### src/rtl/regfile_ctrl_pkg.sv
// Shared constants and helpers for the register-file write-back path.
package regfile_ctrl_pkg;

    localparam int ADDR_W   = 5;
    localparam int DATA_W   = 32;
    localparam int NUM_REGS = 32;

    // Width of an index able to address n items (n >= 2).
    function automatic int clog2(input int n);
        int w;
        w = 0;
        while ((1 << w) < n) begin
            w = w + 1;
        end
        return w;
    endfunction

endpackage

### src/rtl/rr_arbiter.sv
// Round-robin arbiter: one-hot grant to the first request at or after rr_ptr.
module rr_arbiter
    import regfile_ctrl_pkg::*;
#(
    parameter int NUM_REQ = 3,
    parameter int PTR_W   = clog2(NUM_REQ)
) (
    input  logic               clk,
    input  logic               rst_n,
    input  logic [NUM_REQ-1:0] req_i,
    input  logic               en_i,
    input  logic               adv_i,
    output logic [NUM_REQ-1:0] grant_o,
    output logic [PTR_W-1:0]   grant_idx_o
);

    logic [PTR_W-1:0]   ptr_q;
    logic [PTR_W-1:0]   ptr_d;
    logic [NUM_REQ-1:0] grant_s;
    logic [PTR_W-1:0]   idx_s;
    logic               found_s;

    // Scan requesters starting at the pointer, wrapping modulo NUM_REQ.
    always_comb begin
        int  cand;
        logic hit;
        grant_s = '0;
        idx_s   = '0;
        found_s = 1'b0;
        for (int k = 0; k < NUM_REQ; k++) begin
            cand = int'(ptr_q) + k;
            cand = (cand >= NUM_REQ) ? (cand - NUM_REQ) : cand;
            hit  = en_i && req_i[cand] && !found_s;
            grant_s[cand] = hit;
            idx_s   = hit ? PTR_W'(cand) : idx_s;
            found_s = found_s | hit;
        end
    end

    // Next pointer: one past the winner on a transfer, otherwise hold.
    always_comb begin
        if (adv_i) begin
            if (idx_s == PTR_W'(NUM_REQ - 1)) begin
                ptr_d = '0;
            end else begin
                ptr_d = idx_s + PTR_W'(1);
            end
        end else begin
            ptr_d = ptr_q;
        end
    end

    // Pointer register.
    always_ff @(posedge clk or negedge rst_n) begin
        if (!rst_n) begin
            ptr_q <= '0;
        end else begin
            ptr_q <= ptr_d;
        end
    end

    assign grant_o     = grant_s;
    assign grant_idx_o = idx_s;

endmodule

### src/rtl/regfile_wb_arbiter.sv
// Write-back controller: arbitrates requesters onto the register-file write
// port through one output register and tracks pending writes in a scoreboard.
module regfile_wb_arbiter
    import regfile_ctrl_pkg::*;
#(
    parameter int NUM_REQ = 3,
    parameter int DATA_W  = regfile_ctrl_pkg::DATA_W,
    parameter int ADDR_W  = regfile_ctrl_pkg::ADDR_W
) (
    input  logic                        clk,
    input  logic                        rst,
    input  logic [NUM_REQ-1:0]          req_valid,
    output logic [NUM_REQ-1:0]          req_ready,
    input  logic [NUM_REQ*ADDR_W-1:0]   req_addr,
    input  logic [NUM_REQ*DATA_W-1:0]   req_data,
    input  logic                        stall,
    input  logic                        issue_valid,
    input  logic [ADDR_W-1:0]           issue_reg,
    output logic                        write_enable,
    output logic [ADDR_W-1:0]           write_reg,
    output logic [DATA_W-1:0]           write_data,
    output logic [(1 << ADDR_W)-1:0]    busy
);

    localparam int NREGS = 1 << ADDR_W;
    localparam int PTR_W = clog2(NUM_REQ);

    logic [NUM_REQ-1:0] grant_s;
    logic [PTR_W-1:0]   idx_s;
    logic               xfer_s;
    logic [ADDR_W-1:0]  addr_s;
    logic [DATA_W-1:0]  data_s;

    logic               we_q;
    logic               we_d;
    logic [ADDR_W-1:0]  wreg_q;
    logic [ADDR_W-1:0]  wreg_d;
    logic [DATA_W-1:0]  wdata_q;
    logic [DATA_W-1:0]  wdata_d;
    logic [NREGS-1:0]   busy_q;
    logic [NREGS-1:0]   busy_d;
    logic [NREGS-1:0]   set_s;
    logic [NREGS-1:0]   clr_s;

    rr_arbiter #(
        .NUM_REQ (NUM_REQ),
        .PTR_W   (PTR_W)
    ) u_rr_arbiter (
        .clk         (clk),
        .rst_n       (rst),
        .req_i       (req_valid),
        .en_i        (!stall),
        .adv_i       (xfer_s),
        .grant_o     (grant_s),
        .grant_idx_o (idx_s)
    );

    // A grant always coincides with a valid request, so any grant is a transfer.
    assign xfer_s    = |grant_s;
    assign req_ready = grant_s;

    // Operand mux selected by the granted index.
    always_comb begin
        logic sel;
        addr_s = '0;
        data_s = '0;
        for (int i = 0; i < NUM_REQ; i++) begin
            sel    = xfer_s && (idx_s == PTR_W'(i));
            addr_s = addr_s | ({ADDR_W{sel}} & req_addr[i*ADDR_W +: ADDR_W]);
            data_s = data_s | ({DATA_W{sel}} & req_data[i*DATA_W +: DATA_W]);
        end
    end

    // Output-stage next state: address/data hold when nothing transfers.
    always_comb begin
        we_d = xfer_s;
        if (xfer_s) begin
            wreg_d  = addr_s;
            wdata_d = data_s;
        end else begin
            wreg_d  = wreg_q;
            wdata_d = wdata_q;
        end
    end

    // Scoreboard next state; the set mask is applied last so it wins a collision.
    always_comb begin
        set_s  = issue_valid ? ({{(NREGS-1){1'b0}}, 1'b1} << issue_reg) : '0;
        clr_s  = we_q        ? ({{(NREGS-1){1'b0}}, 1'b1} << wreg_q)    : '0;
        busy_d = (busy_q & ~clr_s) | set_s;
    end

    // Output stage and scoreboard registers.
    always_ff @(posedge clk or negedge rst) begin
        if (!rst) begin
            we_q    <= 1'b0;
            wreg_q  <= '0;
            wdata_q <= '0;
            busy_q  <= '0;
        end else begin
            we_q    <= we_d;
            wreg_q  <= wreg_d;
            wdata_q <= wdata_d;
            busy_q  <= busy_d;
        end
    end

    assign write_enable = we_q;
    assign write_reg    = wreg_q;
    assign write_data   = wdata_q;
    assign busy         = busy_q;

endmodule

### config.mk
export PLATFORM = asap7
export DESIGN_NAME = regfile_wb_arbiter
export DESIGN_NICKNAME = d
export VERILOG_FILES = /design/src/rtl/regfile_ctrl_pkg.sv /design/src/rtl/rr_arbiter.sv /design/src/rtl/regfile_wb_arbiter.sv
export SDC_FILE = /design/constraint.sdc
export NUM_CORES = 1
export LEC_CHECK = 0
export ABC_AREA = 0
export BUFFER_PORTS_ARGS = -buffer_cell BUFx2_ASAP7_75t_R
export CAP_MARGIN = 20
export CORE_MARGIN = 1
export CORE_UTILIZATION = 49
export CORNER = TC
export CTS_CLUSTER_DIAMETER = 25
export DETAILED_ROUTE_END_ITERATION = 16
export PLACE_DENSITY = 0.87
export SYNTH_ARGS = -nofsm -noshare
export SYNTH_HDL_FRONTEND = slang
export SYNTH_SLANG_ARGS = --single-unit
### constraint.sdc
# times in ps, capacitances in fF
create_clock -name clk -period 320 [get_ports clk]
set_clock_uncertainty 10 [all_clocks]
set_input_delay 32 -clock clk [delete_from_list [all_inputs] [get_ports clk]]
set_output_delay 32 -clock clk [all_outputs]
set_load 1 [all_outputs]
==> results of run 1 <==
cell usage in the layout, fill, tap and decap left out:
cell         count
BUFx12f          1
TIEHIx1         72
OA211x2          1
AND4x1           1
AO222x2         37
NOR2x1           7
AO21x2           4
OR3x1            6
INVx1           82
AND4x2           1
BUFx8            1
AO21x1          36
INVx3            1
AO22x1           1
AOI21x1         16
NAND2x1         28
AO32x1          17
AND2x2           8
AND3x1          11
DFFASRHQNx1     72
BUFx6f           5
AO31x2           1
BUFx2          215
BUFx4           10
OR2x2            3
OR5x1            3
BUFx3           12
OA21x2          16
OR4x1            2
worst max-delay path, stage by stage, from the launching register on:
cell and delay (ps):
DFFASRHQNx1 76, INVx1 19, AND3x1 26, OA211x2 37, BUFx12f 24, BUFx6f 19
power groups by stage:
stage / Clock [uW] / Sequential [uW] / Combinational (uW)
5_1_grt: 163 / 414 / 421
4_1_cts: 154 / 409 / 392
2_1_floorplan: 0 / 399 / 258
3_5_place_dp: 0 / 417 / 383
3_3_place_gp: 0 / 414 / 377
6_report: 153 / 409 / 399
logic make-up after synthesis:
group / Yosys count / synth area share (%)
other: 1 / 0.0785
DFF: 72 / 49.0
and+or+nand+nor: 70 / 11.2
buffers and inverters: 107 / 11.0
AOI/OAI and AO/OA: 129 / 28.7
per-layer routing:
| layer | vias to the layer above | share of wire (%) | track usage [%] |
|---|---|---|---|
| M7 | - | 0 | 0 |
| M4 | 86 | 17 | 7.61 |
| M2 | 2582 | 31 | 21.2 |
| M3 | 454 | 47 | 22.0 |
| M5 | 2 | 4.7 | 4.49 |
| M6 | 0 | 0 | 0 |
| M1 | 1846 | - | - |
layout make-up:
class | instances | share of cell area (%)
Tap cell | 78 | 2.93
Sequential cell | 72 | 35.2
Timing Repair Buffer | 232 | 22.8
Inverter | 82 | 4.62
Clock buffer | 12 | 1.60
Tie cell | 72 | 4.06
Multi-Input combinational cell | 199 | 28.7
Clock inverter | 1 | 0.0940
repair_timing:
action,CTS,global route
endpoints found under the setup margin,3,3
setup buffers,2,7
gates cloned,1,1
hold buffers,4,14
resized for setup,6,5
pin swaps,0,3
hold endpoints to repair,25,14
stage by stage:
step / utilization [%] / hold slack [ps]
after floorplan: - / 0.837
after global placement: 65.8 / 37.8
after detailed placement: 65.8 / 39.0
after CTS: 67.6 / 0.278
after global routing: 69.2 / 0.0869
final: 69.2 / -1.23
path summary, 6_finish.rpt:
| path | startpoint | endpoint | slack, ps | cells past startpoint |
|---|---|---|---|---|
| max | u_rr_arbiter.ptr_q[0] | req_ready[2] | 8 | 5 |
| min | rst | write_enable | -1 | 3 |
| max reg2reg | u_rr_arbiter.ptr_q[0] | write_data[11] | 21 | 6 |
| min reg2reg | busy[27] | busy[27] | 57 | 2 |
| max in group asynchronous | rst | write_data[1] | 268 | 3 |
| min in group clk | req_data[14] | write_data[14] | 2 | 3 |
==> flow_metrics.env, run 1 <==
export IMPL_status="finished with violations"
export IMPL_failed_checks="negative hold slack"
export IMPL_max_freq_mhz=3200
export IMPL_place_congestion=0.578
export IMPL_grt_max_degree=53
export IMPL_sw_frac_of_total_pct=33.6
export IMPL_start_util_pct=49.8
export IMPL_dp_cells=706
export IMPL_yosys_warnings=1
export IMPL_n_fill_cell=544
export IMPL_comb_power_share_pct=41.5
export IMPL_n_antenna_cell=0
export IMPL_synth_area_leaders="DFFASRHQNx1 (49%), AO222x2 (12%), INVx1 (6.4%), AO21x1 (5.6%), NAND2x1 (4.4%)"
export IMPL_die_x_um=12.7
export IMPL_root_buffer="BUFx4"
export IMPL_p_int_uw=638
export IMPL_ys_seq_area_share_pct=49.0
export IMPL_pwr_share_clk_pct=15.9
export IMPL_ys_ff_latch=72
export IMPL_synth_most_common_cell="INVx1"
export IMPL_drt_pass1_iter_count=4
export IMPL_peakVddDrop_uv=6890
export IMPL_worstSetupPathType="register to output pin"
export IMPL_switching_power_uw=323
export IMPL_drt_iter0_drc=151
export IMPL_worst_slack_ps=7.60
export IMPL_min_period_over_period_pct=97.6
export IMPL_drt_total_wl_um=1510
export IMPL_dieHeight_um=12.7
export IMPL_min_period_ps=312
export IMPL_first_global_vias=4855
export IMPL_leakage_uw=0.0519
export IMPL_grt_use_total_pct=11.2
export IMPL_setup_viol=0
export IMPL_ios=196
export IMPL_power_frac_seq_pct=42.6
export IMPL_grt_pass1_wl_um=2330
export IMPL_cap_violations=0
export IMPL_synth_avg_cell_area_um2=0.147
export IMPL_yosysTopAreaCellShare_pct=49.0
export IMPL_maxSlewHeadroom_pct=72.1
export IMPL_tightest_slew_ps=89.1
export IMPL_fin_hold_ws_ps=-1.23
export IMPL_vias=4970
export IMPL_drt_vias_per_instance=6.64
export IMPL_routed_wl_m3_um=713
export IMPL_area_sequential_um2=27.3
export IMPL_crit_path_start_kind="register"
export IMPL_total_power_uw=961
export IMPL_core_area_um2=112
export IMPL_place_hpwl_um=1170
export IMPL_cts_buffer_depth=2
export IMPL_critPathRequiredTime_ps=278
export IMPL_areaGrowthSynthToFinish_pct=39.1
export IMPL_instances_no_fill=748
export IMPL_async_flop_share_pct=100
export IMPL_fin_area_um2=77.6
export IMPL_hold_path_class="input port to async pin"
export IMPL_cellPowerDensity_nw_per_um2=12400
export IMPL_slew_violations=0
export IMPL_placement_rows=39
export IMPL_netlist_instances=379
export IMPL_synthDistinctLibCells=26
export IMPL_cts_buffers=9
export IMPL_synth_ff_type="DFFASRHQNx1"
export IMPL_synth_common_cells="INVx1 (82), DFFASRHQNx1 (72), AO222x2 (37)"
export IMPL_clock_latency_ps=62
export IMPL_path_max_fanout=18
export IMPL_setup_worst_path_end_class="output pin"
export IMPL_clock_sinks=72
export IMPL_synth_top_area_cell="DFFASRHQNx1"
export IMPL_ant_nets=0
export IMPL_mappedNetlistArea_um2=55.8
export IMPL_cts_htree_levels=3
export IMPL_rsz0062_at_grt="no"
export IMPL_fin_nets=791
export IMPL_port_buffers=195
export IMPL_drive_gt1_share_pct=47.2
export IMPL_finalSetupTns_ps=0
export IMPL_dpl_cell_area_um2=73.7
export IMPL_dpl_worst_slack_ps=24.2
export IMPL_arrival_ps=270
export IMPL_wirelength_m2_um=465
export IMPL_clkSlewWorstSetupHoldPaths_ps=22
export IMPL_wl_m4_um=255
export IMPL_cts_tree="built"
export IMPL_wl_per_cell_um=2.01
export IMPL_hold_viol_final=3
export IMPL_gr_total_overflow=0
export IMPL_die_area_um2=160
export IMPL_multi_input_area_um2=22.3
export IMPL_drc=0
Power figures use the tool's default switching activity.
==> run 2: changes to the inputs <==
==> constraint.sdc (replaced) <==
# times in ps, capacitances in fF
create_clock -name clk -period 320 [get_ports clk]
set_clock_uncertainty 10 [all_clocks]
set_input_delay 32 -clock clk [delete_from_list [all_inputs] [get_ports clk]]
set_output_delay 32 -clock clk [all_outputs]
set_load 0.5 [all_outputs]
==> run 2 against run 1 <==
  * The run still ends with negative hold slack unresolved
  * First-iteration DRC count increased by 4.6%
  * Design area about the same
  * Critical path depth unchanged
  * Via count increased by 1.2%
  * Setup slack improved by 0.29 ps
  * Hold slack improved by 0.22 ps
  * Utilization decreased by 0.052 points
  * Non-clock buffer count unchanged
  * Wire length increased by 0.20%
  * Critical endpoint unchanged
  * Largest cell class unchanged
==> flow_metrics.env, run 2 (synthesis gave the netlist of run 1 again) <==
export IMPL_peakVddDrop_uv=6770
export IMPL_core_area_um2=112
export IMPL_start_util_pct=49.8
export IMPL_slew_violations=0
export IMPL_switching_power_uw=306
export IMPL_maxSlewHeadroom_pct=71.4
export IMPL_cts_tree="built"
export IMPL_path_max_fanout=18
export IMPL_drt_vias_per_instance=6.72
export IMPL_worst_slack_ps=7.89
export IMPL_worstSetupPathType="register to output pin"
export IMPL_die_area_um2=160
export IMPL_ios=196
export IMPL_placement_rows=39
export IMPL_tightest_slew_ps=91.7
export IMPL_hold_path_class="input port to async pin"
export IMPL_drt_iter0_drc=158
export IMPL_drt_pass1_iter_count=4
export IMPL_arrival_ps=270
export IMPL_gr_total_overflow=0
export IMPL_crit_path_start_kind="register"
export IMPL_grt_use_total_pct=11.2
export IMPL_setup_viol=0
export IMPL_drt_total_wl_um=1510
export IMPL_clock_latency_ps=62
export IMPL_n_antenna_cell=0
export IMPL_critPathRequiredTime_ps=278
export IMPL_die_x_um=12.7
export IMPL_cts_buffer_depth=2
export IMPL_place_congestion=0.578
export IMPL_ant_nets=0
export IMPL_fin_util_pct=69.2
export IMPL_cap_violations=0
export IMPL_p_int_uw=637
export IMPL_sw_frac_of_total_pct=32.5
export IMPL_hold_viol_final=2
export IMPL_layout_common_cells="BUFx2 (215), INVx1 (82), DFFASRHQNx1 (72), TIEHIx1 (72), AO222x2 (37)"
export IMPL_final_common_cell="BUFx2"
export IMPL_fin_nets=791
export IMPL_drive_gt1_share_pct=47.2
export IMPL_leakage_uw=0.0518
export IMPL_wl_per_cell_um=2.02
export IMPL_dpl_worst_slack_ps=24.2
export IMPL_clock_sinks=72
export IMPL_port_buffers=195
export IMPL_cellPowerDensity_nw_per_um2=12200
export IMPL_areaGrowthSynthToFinish_pct=39.0
export IMPL_vias=5028
export IMPL_pwr_share_clk_pct=16.2
export IMPL_cts_htree_levels=3
export IMPL_grt_pass1_wl_um=2330
export IMPL_max_freq_mhz=3200
export IMPL_comb_power_share_pct=40.5
export IMPL_status="finished with violations"
export IMPL_power_frac_seq_pct=43.3
export IMPL_root_buffer="BUFx4"
export IMPL_min_period_over_period_pct=97.5
export IMPL_cts_buffers=9
export IMPL_place_hpwl_um=1170
export IMPL_clkSlewWorstSetupHoldPaths_ps=22
export IMPL_first_global_vias=4855
export IMPL_drc=0
export IMPL_min_period_ps=312
export IMPL_dieHeight_um=12.7
export IMPL_grt_max_degree=53
export IMPL_failed_checks="negative hold slack"
export IMPL_fin_hold_ws_ps=-1.01
export IMPL_n_fill_cell=544
export IMPL_setup_worst_path_end_class="output pin"
==> run 2: changes by cell type in the layout (fill, tap and decap cells not counted) <==
cell,delta
BUFx6f,-1
BUFx3,+1
==> run 2: worst paths after layout <==
path	startpoint	endpoint	slack, ps	cells past startpoint
hold reg to reg	busy[27]	busy[27]	58	2
setup reg to reg	u_rr_arbiter.ptr_q[0]	write_data[23]	22	6
max in group asynchronous	rst	write_data[1]	266	3
setup / recovery	u_rr_arbiter.ptr_q[0]	req_ready[2]	8	5
hold / removal	rst	write_enable	-1	3
min in group clk	req_data[14]	write_data[14]	2	3
==> run 2: power groups by stage <==
| stage | Clock, uW | Combinational [uW] | Sequential, uW |
|---|---|---|---|
| floorplan | 0 | 241 | 399 |
| global placement | 0 | 360 | 414 |
| detailed placement | 0 | 366 | 417 |
| CTS | 154 | 375 | 409 |
| global route | 163 | 403 | 414 |
| finish | 153 | 382 | 409 |
==> run 2: per-stage QoR <==
stage                     hold slack (ps)  std cells  power, uW  cell area (um2)  setup TNS (ps)
after floorplan                     0.837        450        640             58.9               0
final                               -1.01        748        943             77.5               0
after CTS                           0.278        726        937             75.7               0
after global routing               0.0869        748        980             77.5          -0.161
after global placement               37.8        706        774             73.7               0
after detailed placement             39.0        706        783             73.7               0
==> run 2: per-layer routing <==
layer / track usage (%) / up-vias / wire [um]
M7: 0 / - / 0
M5: 4.49 / 2 / 73
M2: 21.2 / 2612 / 458
M4: 7.61 / 94 / 258
M3: 22.0 / 474 / 719
M6: 0 / 0 / 0
M1: - / 1846 / -
==> run 2: cell type report <==
| class | instances | area, um2 | share of cell area, % |
|---|---|---|---|
| Sequential cell | 72 | 27.3 | 35.2 |
| Clock buffer | 12 | 1.24 | 1.60 |
| Timing Repair Buffer | 232 | 17.6 | 22.7 |
| Inverter | 82 | 3.59 | 4.63 |
| Tie cell | 72 | 3.15 | 4.06 |
| Clock inverter | 1 | 0.0729 | 0.0941 |
| Multi-Input combinational cell | 199 | 22.3 | 28.7 |
| Tap cell | 78 | 2.27 | 2.93 |
==> run 2: worst max-delay path, cell delays in order, from the launching register on <==
cell and delay [ps]:
DFFASRHQNx1 76, INVx1 20, AND3x1 26, OA211x2 36
BUFx12f 24, BUFx3 20
==> run 2: timing repair <==
action | CTS | global route
setup buffers | 2 | 7
hold endpoints to repair | 25 | 14
gates cloned | 1 | 1
gates resized for setup | 5 | 4
hold buffers | 4 | 14
pin swaps | 0 | 2
endpoints found under the setup margin | 3 | 3
